$ cat src/rtl/display_driver.sv
// display_driver: samples the output register, converts it to BCD by shift-and-add-3, and scans 4 seven-segment digits.
// Define DISP_BLANK_EN for leading-zero blanking of the hundreds and tens digits.
module display_driver #(
  parameter int SCAN_DIV = 1024
) (
  input  logic        clk,
  input  logic        rst_n,
  input  logic [7:0]  data_i,
  input  logic        signed_i,
  output logic        busy_o,
  output logic [11:0] bcd_o,
  output logic        neg_o,
  output logic [7:0]  seg_o,
  output logic [3:0]  dig_o
);
  localparam int PW = $clog2(SCAN_DIV);
  typedef enum logic [1:0] {IDLE, CONV, DONE} state_t;
  state_t state;
  logic [8:0] shadow;
  logic [7:0] sh, mag, seg_n;
  logic [11:0] scr, adj, bcd_n;
  logic [2:0] cnt;
  logic neg_p, neg_n, wrap, blank_h, blank_t;
  logic [PW-1:0] presc;
  logic [3:0] dig_n, nib;
  function automatic logic [7:0] enc(input logic [3:0] v);
    case (v)
      4'd0: return 8'h3F;
      4'd1: return 8'h06;
      4'd2: return 8'h5B;
      4'd3: return 8'h4F;
      4'd4: return 8'h66;
      4'd5: return 8'h6D;
      4'd6: return 8'h7D;
      4'd7: return 8'h07;
      4'd8: return 8'h7F;
      4'd9: return 8'h6F;
      default: return 8'h00;
    endcase
  endfunction
  // seg_o is computed from next-cycle digit and result so a wrap and a DONE on one edge agree
  always_comb begin
    mag = signed_i && data_i[7] ? 8'(-data_i) : data_i;
    adj = {scr[11:8] >= 4'd5 ? scr[11:8] + 4'd3 : scr[11:8],
           scr[7:4] >= 4'd5 ? scr[7:4] + 4'd3 : scr[7:4],
           scr[3:0] >= 4'd5 ? scr[3:0] + 4'd3 : scr[3:0]};
    wrap = presc == PW'(SCAN_DIV - 1);
    bcd_n = state == DONE ? scr : bcd_o;
    neg_n = state == DONE ? neg_p : neg_o;
    dig_n = dig_o == 4'b0000 ? 4'b0001 : wrap ? {dig_o[2:0], dig_o[3]} : dig_o;
`ifdef DISP_BLANK_EN
    blank_h = bcd_n[11:8] == 4'd0;
    blank_t = blank_h && bcd_n[7:4] == 4'd0;
`else
    blank_h = 1'b0;
    blank_t = 1'b0;
`endif
    nib = dig_n[0] ? bcd_n[3:0] : dig_n[1] ? bcd_n[7:4] : bcd_n[11:8];
    seg_n = dig_n[3] ? (neg_n ? 8'h40 : 8'h00) :
            (dig_n[2] && blank_h) || (dig_n[1] && blank_t) ? 8'h00 : enc(nib);
  end
  always_ff @(posedge clk) begin
    if (!rst_n) begin
      state <= IDLE;
      shadow <= '0;
      sh <= '0;
      scr <= '0;
      cnt <= '0;
      neg_p <= 1'b0;
      presc <= '0;
      busy_o <= 1'b0;
      bcd_o <= '0;
      neg_o <= 1'b0;
      seg_o <= '0;
      dig_o <= '0;
    end else begin
      presc <= dig_o == 4'b0000 || wrap ? '0 : presc + 1'b1;
      dig_o <= dig_n;
      seg_o <= seg_n;
      bcd_o <= bcd_n;
      neg_o <= neg_n;
      case (state)
        IDLE: if ({signed_i, data_i} != shadow) begin
          shadow <= {signed_i, data_i};
          neg_p <= signed_i && data_i[7];
          sh <= mag;
          scr <= '0;
          cnt <= '0;
          busy_o <= 1'b1;
          state <= CONV;
        end
        CONV: begin
          {scr, sh} <= {adj[10:0], sh, 1'b0};
          cnt <= cnt + 3'd1;
          if (cnt == 3'd7) state <= DONE;
        end
        DONE: begin
          busy_o <= 1'b0;
          state <= IDLE;
        end
        default: state <= IDLE;
      endcase
    end
  end
endmodule

$ cat config.mk
export PLATFORM = asap7
export DESIGN_NAME = display_driver
export DESIGN_NICKNAME = d
export VERILOG_FILES = /design/src/rtl/display_driver.sv
export SDC_FILE = /design/constraint.sdc
export NUM_CORES = 1
export LEC_CHECK = 0
export ABC_AREA = 0
export BUFFER_PORTS_ARGS = -buffer_cell BUFx2_ASAP7_75t_R
export CELL_PAD_IN_SITES_DETAIL_PLACEMENT = 0
export CELL_PAD_IN_SITES_GLOBAL_PLACEMENT = 1
export CORE_AREA = 1.5 1.5 12.3 12.5
export CORNER = TC
export DETAILED_ROUTE_END_ITERATION = 12
export DIE_AREA = 0 0 13.8 14
export GPL_ROUTABILITY_DRIVEN = 0
export GPL_TIMING_DRIVEN = 1
export PLACE_DENSITY = 0.78
export SLEW_MARGIN = 15
export SYNTH_ARGS = -nofsm -noshare
export SYNTH_HDL_FRONTEND = slang
export SYNTH_SLANG_ARGS = --single-unit
$ cat constraint.sdc
# times in ps, capacitances in fF
create_clock -name clk -period 500 [get_ports clk]
set_input_delay 100 -clock clk [delete_from_list [all_inputs] [get_ports clk]]
set_output_delay 100 -clock clk [all_outputs]
set_load 3 [all_outputs]
* Yosys cells after proc, flatten, opt, wreduce, memory -nomap -nowiden
Memories as Yosys holds them, arrays and structs flattened.
Cells that the tools add are included.
** Storage, ports and cells
- Word-level logic and storage cells :: 66
- Memory bits (read-only) :: 112
- Memories kept :: 1
- Register bits :: 71
** Memories
- (no name shown) :: words 16, width 7, rd ports 1, clocked after memory_dff 0, write ports 0, line 27 : case (v)
** Cells by class
- Add/subtract/negate cells :: 6
- Muxes and demuxes :: 23
- $lt $le $gt $ge :: 3
- Bitwise operators :: 1
- Reduce and logical (&&, ||, !) cells :: 12
- Eq/ne operators :: 7
** Operator list (number)
- 12-bit two-way mux :: 2
- 4-bit two-way mux :: 6
- 8-bit two-way mux :: 3
- 12-bit one-hot mux with 2 select lines :: 1
- 8-bit one-hot mux with 2 select lines :: 1
- 4-bit by 3-bit >= comparator with 1-bit output (second input constant) :: 3
- 10-bit by 1-bit adder with 10-bit output (second input constant) :: 1
- 10-bit == test (second input constant) :: 1
- 9-bit inequality test :: 1
- 4-bit by 2-bit adder with 4-bit output (second input constant) :: 2
- 8-bit negation :: 1
- 2-bit AND reduction :: 4
- 7-bit two-way mux :: 1
- 3-bit two-way mux :: 2
- 3-bit one-hot mux with 2 select lines :: 1
- 4-bit logical NOT :: 1
- 2-bit two-way mux :: 2
- 2-bit inequality test (second input constant) :: 2
- 2-bit one-hot mux with 2 select lines :: 1
- 2-bit nonzero test :: 2
- 2-bit OR reduction :: 2
- 3-bit by 1-bit adder with 3-bit output (second input constant) :: 1
- 3-bit by 2-bit adder with 3-bit output (second input constant) :: 1
- 3-bit == test (second input constant) :: 1
- other kinds (8) :: 9

* Longest topological paths before layout
Gate-level depths: netlist (run 1).
An unclocked memory read counts as a cell.
- Depth after elaboration :: 7
- Depth in mapped cells :: 10
- Gate-level depth less buffers :: 7

* Worst setup path after synthesis (run 1)
Ideal clock, no wire load.
- Kind :: input -> register
- Start point :: input data_i[7]
- End point :: register neg_p
- Stages :: 8
- Data arrival time :: 372.8 ps
- Slack :: 107.1 ps
- Library setup time :: 20.1 ps
- Path buffers :: 2
- Cell sequence :: BUFx2 > XNOR2x2 > OR5x1 > OR5x1 > NAND3x1 > BUFx2 > AO21x1 > OA211x2
** On the way
- Longest elaborated chain between the ends :: 2
** Ends and longest elaborated chain
- start, declared :: line 8 : input logic [7:0] data_i,
- 9-bit inequality test :: line 83 : IDLE: if ({signed_i, data_i} != shadow) begin
- 2-bit AND reduction (no source line)
- end signal, assigned :: line 85 : neg_p <= signed_i && data_i[7];
- end, declared :: line 23 : logic neg_p, neg_n, wrap, blank_h, blank_t;
Parallel ways exist; a longest one is shown, timed or not.
A chain may end at the register's enable or synchronous reset.

* Worst setup path in the final report (run 1)
- Start point :: register presc[4]
- End point :: register seg_o[3]
** On the way
- Longest elaborated chain between the ends :: 7
** Ends and longest elaborated chain
- start, declared :: line 24 : logic [PW-1:0] presc;
- start signal, assigned :: line 77 : presc <= dig_o == 4'b0000 || wrap ? '0 : presc + 1'b1;
- 10-bit == test (*) :: line 47 : wrap = presc == PW'(SCAN_DIV - 1);
- 4-bit two-way mux (*) (2 in series) :: line 50 : dig_n = dig_o == 4'b0000 ? 4'b0001 : wrap ? {dig_o[2:0], dig_o[3]} : dig_o;
- 4-bit two-way mux (2 in series) :: line 58 : nib = dig_n[0] ? bcd_n[3:0] : dig_n[1] ? bcd_n[7:4] : bcd_n[11:8];
- memory read 16 x 7 bit
- 8-bit two-way mux (*) :: line 59 : seg_n = dig_n[3] ? (neg_n ? 8'h40 : 8'h00) :
- end signal, assigned :: line 79 : seg_o <= seg_n;
- end, declared :: line 13 : output logic [7:0] seg_o,
Mark *: on every way between the ends. The rest lies on a longest branch, timed or not.

==> results of run 1 <==
-- synth_stat cells, types with 2 or more instances --
cell type,instances
AO21x1,25
AND2x2,18
AOI22x1,4
AND4x1,12
OR5x1,5
OR4x1,3
OAI21x1,7
OR3x1,18
BUFx6f,3
AND3x1,27
NAND2x1,35
OA21x2,28
XOR2x2,7
OA211x2,27
OR2x2,6
BUFx2,19
AO32x1,9
AOI21x1,2
INVx1,51
OAI22x1,2
OR2x4,2
NOR2x1,9
AO22x1,4
NOR3x1,2
AND4x2,7
DFFHQNx1,70
XNOR2x2,12
-- cell type report --
| type | count | area, um^2 |
|---|---|---|
| repair buffers | 42 | 3.16 |
| inverters | 51 | 2.23 |
| tie cells | 1 | 0.0437 |
| clock buffers | 15 | 1.88 |
| multi-input cells | 276 | 28.9 |
| fillers | 608 | 57.0 |
| flip-flops and latches | 70 | 20.4 |
| clock inverters | 1 | 0.0729 |
| well taps | 80 | 2.33 |
-- kinds of logic after synthesis --
group / count (synthesis) / share of synthesized area [%]
flip-flops: 70 / 38.0
buffers and inverters: 75 / 8.04
XOR/XNOR: 19 / 5.68
AO/OA/AOI/OAI: 110 / 22.5
AND/OR/NAND/NOR: 147 / 25.7
other: 1 / 0.0815
-- power by group --
group | internal [mW] | switching (mW) | total (mW)
Combinational | 0.0265 | 0.0264 | 0.0529
Clock | 0.0703 | 0.0570 | 0.127
Sequential | 0.173 | 0.00441 | 0.177
Total | 0.270 | 0.0877 | 0.357
-- placed cells by master (no fill, tap or decap), drive strengths merged --
cell type / synthesis / layout
OR5: 5 / 5
AND3: 27 / 27
BUF: 24 / 57
OR3: 18 / 18
DFFHQN: 70 / 70
INV: 51 / 52
AO21: 25 / 25
NOR2: 9 / 9
OA211: 27 / 27
AOI22: 4 / 4
TIELO: 1 / 1
NOR3: 2 / 2
NAND2: 35 / 35
OAI22: 2 / 2
NAND3: 1 / 1
AO221: 1 / 1
OAI21: 7 / 7
AND4: 19 / 19
OR2: 8 / 8
XNOR2: 12 / 12
OA21: 28 / 28
AOI21: 2 / 2
AND2: 19 / 19
AO22: 4 / 4
AOI221: 1 / 1
AO32: 9 / 9
XOR2: 7 / 7
OR4: 4 / 4
-- worst max-delay path, cell delays in order (launching register included) --
cell and delay (ps):
DFFHQNx1 68, OR4x2 60, OR3x1 64, AO221x2 57, OR5x1 65, AND2x4 33, OR4x1 36, OA211x2 36
-- stage by stage --
stage | power [mW] | cells
6_report | 0.357 | 536
2_1_floorplan | 0.229 | 422
3_3_place_gp | 0.237 | 520
5_1_grt | 0.367 | 536
3_5_place_dp | 0.237 | 520
4_1_cts | 0.359 | 536
-- per-layer routing --
| metal | GRT usage [%] | vias to the layer above | wire, um |
|---|---|---|---|
| M3 | 12.6 | 166 | 477 |
| M7 | 0 | - | 0 |
| M6 | 0 | 0 | 0 |
| M1 | - | 1528 | - |
| M5 | 2.37 | 0 | 30 |
| M2 | 13.9 | 1952 | 403 |
| M4 | 1.63 | 31 | 67 |
-- flip-flops by register name (all words and copies together) (netlist names) --
signal and flops:
bcd_o 12, scr 12, presc 10, shadow 9, sh 8, seg_o 7
dig_o 4, cnt 3, state 2, busy_o 1, neg_o 1, neg_p 1
-- worst max-delay path by stage --
stage                         from                  end  slack, ps  depth (start not counted)
6_report       presc[4]$_SDFF_PP0_  seg_o[3]$_SDFF_PP0_         72                          7
3_5_place_dp             data_i[7]   sh[2]$_SDFFE_PN0P_         71                          8
5_1_grt        presc[4]$_SDFF_PP0_  seg_o[3]$_SDFF_PP0_         61                          7
3_3_place_gp             data_i[7]   sh[3]$_SDFFE_PN0P_         73                          8
4_1_cts        presc[4]$_SDFF_PP0_  seg_o[3]$_SDFF_PP0_         74                          7
2_1_floorplan            data_i[7]   neg_p$_SDFFE_PN0P_        107                          8
==> results.md, run 1 <==
* Total Wirelength at 979 um
* Slew margin rel. at 56.2%
* Post-Syn Nets at 433
* Sequential area share after synthesis at 38.0%
* DRC at 0
* Worst r2r dst: seg_o[3]$_SDFF_PP0_
* Status: complete, no violations
* VDD IR max at 0.00237 V
* DRT Pass-1 Iters at 4
* Area contributors post-synth: DFFHQNx1 (38%), OA211x2 (5.9%), NAND2x1 (5.7%), OA21x2 (5.3%), AND3x1 (4.4%)
* Fmax at 2340 MHz
* Fin Setup TNS at 0 ps
* Die Width at 13.8 um
* Worst setup margin at 72.0 ps
* RSZ-0062 raised after global routing: no
* Mapped Avg Cell Area at 0.127 um^2
* CTS sink count at 70
* DP HPWL at 720 um
* Total CTS buffers at 9
* CTS tree: built
* H-tree lvl count at 3
* Area Growth Syn to Fin at 10.0%
* Hold WC Path Type: flop to flop
* HP Start: sh[7]$_SDFFE_PN0P_
* First-pass GRT wire length at 1610 um
* Ys async rst share at 0%
* Hold_buf cts at 0
* Avg WL per Cell at 1.83 um
* Critical path arrival at 486 ps
* Vias per cell at 6.86
* Worst skew pair latency at 62 ps
* Die footprint at 193 um^2
* Post-synthesis register bit count at 70
* Ports at 37
* Die H at 14 um
* Inserted Diodes at 0
* Final nets at 462
* Post-synth top area share at 38.0%
* Post-Syn Area at 53.7 um^2
* Req. time, crit path at 558 ps
* Vias at 3,677
* Share of layout cells above drive strength 1 at 36.8%
* Util after Layout at 50.9%
* Largest net degree at the start of global routing at 50
* Critical path startpoint category: flop
* Grt total ovfl at 0
* Pwr per Cell Area at 6050 mW/mm^2
* Post-CTS Setup Bufs at 0
* Post-route ant nets at 0
* Post-CTS sizing at 0
* Root buf cell: BUFx4
* GRT Total Usage at 6.25%
* Post-placement cell area at 57.1 um^2
* Core Region at 116 um^2
* Final hold vios at 0
* Fin Hold WS at 55.0 ps
* R2R Setup Slk at 72 ps
* Crit. End Element: flop
* Clock Path Buffers at 2
* Crit Path Category: flop to flop
* Initial Util at 46.2%
* Synth unique cells at 35
* Final setup fails at 0
* Min-Delay Path Depth at 1
* Max_cap viols at 0
* Clock transition at the registers of the reported paths at 23 ps
* # rows at 40
* R2r worst-path depth at 7
* Iteration-0 DRC count of the detailed router at 61
* Pre-CTS setup slack at 71.2 ps
* Mapped Cells at 422
* Tcrit/Tclk final at 85.6%
* Design Area, Final at 59.0 um^2
* Slew @ Worst Pin at 140 ps
* Worst Skew at 3.94 ps
* Vias in the first global route at 3,439
* Synthesis Warnings at 1
* Min Clock Period, post-route at 428 ps
* Hold Path Sink: scr[0]$_SDFFE_PN0P_
* Crit path max fanout at 12
* P_leak at 53.4 nW
* RR Startpoint: presc[4]$_SDFF_PP0_
* Final Slew Violations at 0
* # port buffers at 35
* Post-synth top area cell: DFFHQNx1
* Main synth FF type: DFFHQNx1
Note: power is estimated with default switching activity, not from simulation.
==> run 2: changes to the inputs <==
==> constraint.sdc (replaced) <==
# times in ps, capacitances in fF
create_clock -name clk -period 490 [get_ports clk]
set_input_delay 98 -clock clk [delete_from_list [all_inputs] [get_ports clk]]
set_output_delay 98 -clock clk [all_outputs]
set_load 3 [all_outputs]
==> run 2 against run 1 <==
Compared with the run above: via count is 1.5% higher; maximum frequency is 0.19% lower; register-to-register slack worse by 11 ps; critical path type unchanged; cell count stayed put; global-route usage hardly changed; flip-flop and latch count stayed put.
==> results.md, run 2 (synthesis results as in run 1) <==
* Status: complete, no violations (unchanged)
* Total power at 371 uW (was 357 uW)
* Layout fillers at 603 (was 608)
* Crit path max fanout at 12 (unchanged)
* VDD IR max at 0.00234 V (was 0.00237 V)
* WL M2 at 415 um (was 403 um)
* Worst Skew at 4.63 ps (was 3.94 ps)
* RSZ-0062 raised after global routing: no (unchanged)
* H-tree lvl count at 3 (unchanged)
* Total Wirelength at 997 um (was 979 um)
* DRC at 0 (unchanged)
* Vias per cell at 6.96 (was 6.86)
* Inserted Diodes at 0 (unchanged)
* GRT Total Usage at 6.30% (was 6.25%)
* Area Growth Syn to Fin at 10.3% (was 10.0%)
* Util after Layout at 51.0% (was 50.9%)
* Ports at 37 (unchanged)
* Share of layout cells above drive strength 1 at 36.8% (unchanged)
* M3 wire len at 499 um (was 477 um)
* Largest net degree at the start of global routing at 27 (was 50)
* Iteration-0 DRC count of the detailed router at 37 (was 61)
* # port buffers at 35 (unchanged)
* CTS sink count at 70 (unchanged)
* Total CTS buffers at 9 (unchanged)
* Vias at 3,731 (was 3,677)
* Tcrit/Tclk final at 87.5% (was 85.6%)
* Fmax at 2330 MHz (was 2340 MHz)
* Pre-CTS setup slack at 68.1 ps (was 71.2 ps)
* Die H at 14 um (unchanged)
* Die Width at 13.8 um (unchanged)
* Pwr per Cell Area at 6260 mW/mm^2 (was 6050 mW/mm^2)
* DRT Pass-1 Iters at 4 (unchanged)
* WL M4 at 57 um (was 67 um)
* Fin Setup TNS at 0 ps (unchanged)
* Req. time, crit path at 547 ps (was 558 ps)
* Critical path arrival at 486 ps (about the same)
* Final nets at 463 (was 462)
* Commonest cells after routing, fill and taps aside: DFFHQNx1 (70), INVx1 (51), BUFx2 (36) (was DFFHQNx1 (70), INVx1 (51), BUFx2 (37))
* Final setup fails at 0 (unchanged)
* Final Slew Violations at 0 (unchanged)
* CTS tree: built (unchanged)
* Die footprint at 193 um^2 (unchanged)
* Post-route ant nets at 0 (unchanged)
* Post-CTS Setup Bufs at 0 (unchanged)
* Slew @ Worst Pin at 119 ps (was 140 ps)
* Root buf cell: BUFx4 (unchanged)
* Initial Util at 46.2% (unchanged)
* Final hold vios at 0 (unchanged)
* Clock transition at the registers of the reported paths at 23 ps (about the same)
* Min Clock Period, post-route at 429 ps (was 428 ps)
* Grt total ovfl at 0 (unchanged)
* Worst setup margin at 61.2 ps (was 72.0 ps)
* Slew margin rel. at 62.8% (was 56.2%)
* Hold_buf cts at 0 (unchanged)
* Post-CTS sizing at 0 (unchanged)
* Worst skew pair latency at 63 ps (was 62 ps)
* Largest registers: bcd_o (12), scr (12), presc (10) (unchanged)
* Core Region at 116 um^2 (unchanged)
* Crit Path Category: flop to flop (unchanged)
* Commonest non-fill, non-tap cell in the layout: DFFHQNx1 (unchanged)
* Hold WC Path Type: flop to flop (unchanged)
* P_leak at 53.8 nW (was 53.4 nW)
* # rows at 40 (unchanged)
* Vias in the first global route at 3,514 (was 3,439)
* Crit. End Element: flop (unchanged)
* First-pass GRT wire length at 1630 um (was 1610 um)
* Max_cap viols at 0 (unchanged)
* Avg WL per Cell at 1.86 um (was 1.83 um)
* Critical path startpoint category: flop (unchanged)
* Clock Path Buffers at 2 (unchanged)
* DP HPWL at 736 um (was 720 um)
==> run 2: changes by cell type in the layout (fill, tap and decap cells not counted) <==
cell	delta
BUFx24	+1
BUFx3	+1
BUFx10	-2
BUFx4f	+1
BUFx2	-1
==> run 2: cell type report <==
class	count	area (um^2)	share of cell area (%)
multi-input cells	276	28.9	48.8
flip-flops and latches	70	20.4	34.5
repair buffers	43	3.25	5.49
well taps	80	2.33	3.94
inverters	51	2.23	3.77
clock buffers	14	1.95	3.30
clock inverters	1	0.0729	0.123
tie cells	1	0.0437	0.0739
==> run 2: final timing paths <==
check                           slack, ps                start                  end  cells after the start
worst max-delay path                   61  presc[4]$_SDFF_PP0_  seg_o[3]$_SDFF_PP0_                      7
worst min-delay path                   53   sh[7]$_SDFFE_PN0P_  scr[0]$_SDFFE_PN0P_                      1
worst max register to register         61  presc[4]$_SDFF_PP0_  seg_o[3]$_SDFF_PP0_                      7
worst min register to register         53   sh[7]$_SDFFE_PN0P_  scr[0]$_SDFFE_PN0P_                      1
==> run 2: metrics by stage <==
step / cells / hold WS, ps / cell area, um^2
2_1_floorplan: 422 / 52.7 / 53.7
3_3_place_gp: 521 / 53.8 / 57.2
3_5_place_dp: 521 / 55.4 / 57.2
4_1_cts: 536 / 53.1 / 59.2
5_1_grt: 536 / 55.8 / 59.2
6_report: 536 / 53.0 / 59.2
==> run 2: layer usage <==
layer  GRT usage, %  share of wire (%)
M5             2.01                2.4
M2             14.2                 42
M4             1.45                5.7
M7                0                  0
M6                0                  0
M3             12.9                 50
==> run 2: power by group <==
group	internal (mW)	switching, mW
Sequential	0.176	0.00447
Combinational	0.0270	0.0270
Clock	0.0767	0.0592
==> run 2: critical path: stages, from the launching register on <==
cell and delay [ps]:
DFFHQNx1 68, OR4x2 60, OR3x1 64, AO221x2 58, OR5x1 65, AND2x4 33
OR4x1 37, OA211x2 36
==> run 3: changes to the inputs <==
--- a/config.mk
+++ b/config.mk
@@ -9,13 +9,14 @@
 export BUFFER_PORTS_ARGS = -buffer_cell BUFx2_ASAP7_75t_R
 export CELL_PAD_IN_SITES_DETAIL_PLACEMENT = 0
 export CELL_PAD_IN_SITES_GLOBAL_PLACEMENT = 1
-export CORE_AREA = 1.5 1.5 12.3 12.5
+export CORE_AREA = 1.5 1.5 11.9 12.1
 export CORNER = TC
 export DETAILED_ROUTE_END_ITERATION = 12
-export DIE_AREA = 0 0 13.8 14
+export DIE_AREA = 0 0 13.4 13.6
 export GPL_ROUTABILITY_DRIVEN = 0
 export GPL_TIMING_DRIVEN = 1
-export PLACE_DENSITY = 0.78
+export PLACE_DENSITY = 0.83
+export SETUP_SLACK_MARGIN = 15.0
 export SLEW_MARGIN = 15
 export SYNTH_ARGS = -nofsm -noshare
 export SYNTH_HDL_FRONTEND = slang
==> constraint.sdc (replaced) <==
# times in ps, capacitances in fF
create_clock -name clk -period 530 [get_ports clk]
set_input_delay 106 -clock clk [delete_from_list [all_inputs] [get_ports clk]]
set_output_delay 106 -clock clk [all_outputs]
set_load 3 [all_outputs]
==> run 3 against run 2 <==
Compared with the run above: die area decreased by 5.7%; utilization increased by 3.7 points; non-clock buffer count decreased by 2; sequential power decreased by 8%.
==> results.md, run 3 (synthesis results as in run 1) <==
* Status: complete, no violations (unchanged)
* H-tree lvl count at 3 (unchanged)
* Post-route ant nets at 0 (unchanged)
* Initial Util at 50.5% (was 46.2%)
* Root buf cell: BUFx2 (was BUFx4)
* Fin Setup TNS at 0 ps (unchanged)
* Final hold vios at 0 (unchanged)
* Clock share of power at 29.1% (was 36.7%)
* Slew margin rel. at 60.5% (was 62.8%)
* VDD IR max at 0.00194 V (was 0.00234 V)
* Final Slew Violations at 0 (unchanged)
* Largest registers: bcd_o (12), scr (12), presc (10) (unchanged)
* First-pass GRT wire length at 1610 um (was 1630 um)
* # rows at 38 (was 40)
* Pre-CTS setup slack at 88.1 ps (was 68.1 ps)
* CTS sink count at 70 (unchanged)
* Hold WC Path Type: flop to flop (unchanged)
* Total power at 306 uW (was 371 uW)
* P_int at 225 uW (was 280 uW)
* Slew @ Worst Pin at 127 ps (was 119 ps)
* Total CTS buffers at 9 (unchanged)
* Ports at 37 (unchanged)
* Crit path max fanout at 12 (unchanged)
* Footprint of the multi-input gates at 28.9 um^2 (unchanged)
* Fmax at 2250 MHz (was 2330 MHz)
* Crit. End Element: flop (unchanged)
* Total Wirelength at 968 um (was 997 um)
* Commonest non-fill, non-tap cell in the layout: DFFHQNx1 (unchanged)
* Die Width at 13.4 um (was 13.8 um)
* Clock Path Buffers at 2 (unchanged)
* Fin Hold WS at 48.2 ps (was 53.0 ps)
* Commonest cells after routing, fill and taps aside: DFFHQNx1 (70), INVx1 (51), BUFx2 (45) (was DFFHQNx1 (70), INVx1 (51), BUFx2 (36))
* Post-CTS Setup Bufs at 0 (unchanged)
* DRC at 0 (unchanged)
* Req. time, crit path at 591 ps (was 547 ps)
* Iteration-0 DRC count of the detailed router at 79 (was 37)
* Largest net degree at the start of global routing at 50 (was 27)
* DP HPWL at 715 um (was 736 um)
* Die H at 13.6 um (was 14 um)
* Final setup fails at 0 (unchanged)
* Core Region at 106 um^2 (was 116 um^2)
* Die footprint at 182 um^2 (was 193 um^2)
* Vias at 3,739 (was 3,731)
* Hold_buf cts at 0 (unchanged)
* Layout fillers at 596 (was 603)
* # port buffers at 35 (unchanged)
* P_sw at 81.1 uW (was 90.6 uW)
* Part of the power in registers at 54.6% (was 48.8%)
* DRT Pass-1 Iters at 4 (unchanged)
* Critical path arrival at 507 ps (was 486 ps)
* Grt total ovfl at 0 (unchanged)
* Inserted Diodes at 0 (unchanged)
* Logic gate share of total power at 16.3% (was 14.6%)
* Clock transition at the registers of the reported paths at 33 ps (was 23 ps)
* Crit Path Category: flop to flop (unchanged)
* Max_cap viols at 0 (unchanged)
* Pwr per Cell Area at 5260 mW/mm^2 (was 6260 mW/mm^2)
* Share of layout cells above drive strength 1 at 36.4% (was 36.8%)
* GRT Total Usage at 6.70% (was 6.30%)
* RSZ-0062 raised after global routing: no (unchanged)
* Avg WL per Cell at 1.83 um (was 1.86 um)
* Worst Skew at 6.96 ps (was 4.63 ps)
* Final nets at 461 (was 463)
* Area Growth Syn to Fin at 8.37% (was 10.3%)
* Switching share of total power at 26.5% (was 24.4%)
* Post-CTS sizing at 0 (unchanged)
* Total area of sequential cells at 20.4 um^2 (unchanged)
* Worst setup margin at 84.8 ps (was 61.2 ps)
* Critical path startpoint category: flop (unchanged)
* CTS tree: built (unchanged)
* Tcrit/Tclk final at 84.0% (was 87.5%)
* Worst skew pair latency at 65 ps (was 63 ps)
* Min Clock Period, post-route at 445 ps (was 429 ps)
* P_leak at 52.1 nW (was 53.8 nW)
* Vias in the first global route at 3,506 (was 3,514)
* Vias per cell at 7.07 (was 6.96)
==> run 3: power groups by stage <==
stage	combinational (mW)	clock [mW]	sequential, mW
2_1_floorplan	0.0430	0	0.173
3_3_place_gp	0.0497	0	0.174
3_5_place_dp	0.0499	0	0.174
4_1_cts	0.0501	0.0895	0.167
5_1_grt	0.0525	0.0945	0.167
6_report	0.0499	0.0890	0.167
==> run 3: metal layers <==
layer | vias up | routed length (um) | global-route usage [%]
M1 | 1524 | - | -
M2 | 2024 | 391 | 14.5
M3 | 158 | 490 | 13.9
M4 | 33 | 58 | 1.72
M5 | 0 | 27 | 2.31
M6 | 0 | 0 | 0
M7 | - | 0 | 0
==> run 3: worst paths after layout <==
| kind | startpoint | endpoint | slack [ps] | cells past startpoint |
|---|---|---|---|---|
| setup / recovery | presc[0]$_SDFF_PP0_ | seg_o[3]$_SDFF_PP0_ | 85 | 7 |
| hold reg to reg | sh[7]$_SDFFE_PN0P_ | scr[0]$_SDFFE_PN0P_ | 48 | 1 |
| setup reg to reg | presc[0]$_SDFF_PP0_ | seg_o[3]$_SDFF_PP0_ | 85 | 7 |
| hold / removal | sh[7]$_SDFFE_PN0P_ | scr[0]$_SDFFE_PN0P_ | 48 | 1 |
==> run 3: layout make-up <==
cell class / instances / share of cell area, %
Inverter: 51 / 3.84
Sequential cell: 70 / 35.1
Timing Repair Buffer: 41 / 5.29
Tie cell: 1 / 0.0752
Clock buffer: 14 / 2.21
Multi-Input combinational cell: 276 / 49.7
Tap cell: 76 / 3.81
==> run 3: metrics by stage <==
step,area (um^2),utilization (%),instances
finish,58.2,54.7,529
global route,58.2,54.7,529
CTS,58.2,54.7,529
detailed placement,56.9,53.5,515
global placement,56.9,53.5,515
floorplan,53.7,-,422
==> run 3: critical path, cell delays in order, from the launching register on <==
cell and delay, ps:
DFFHQNx1 72, OR4x1 73, OR3x1 72, AO221x2 56, OR5x1 63, AND2x4 33
OR4x1 36, OA211x2 36
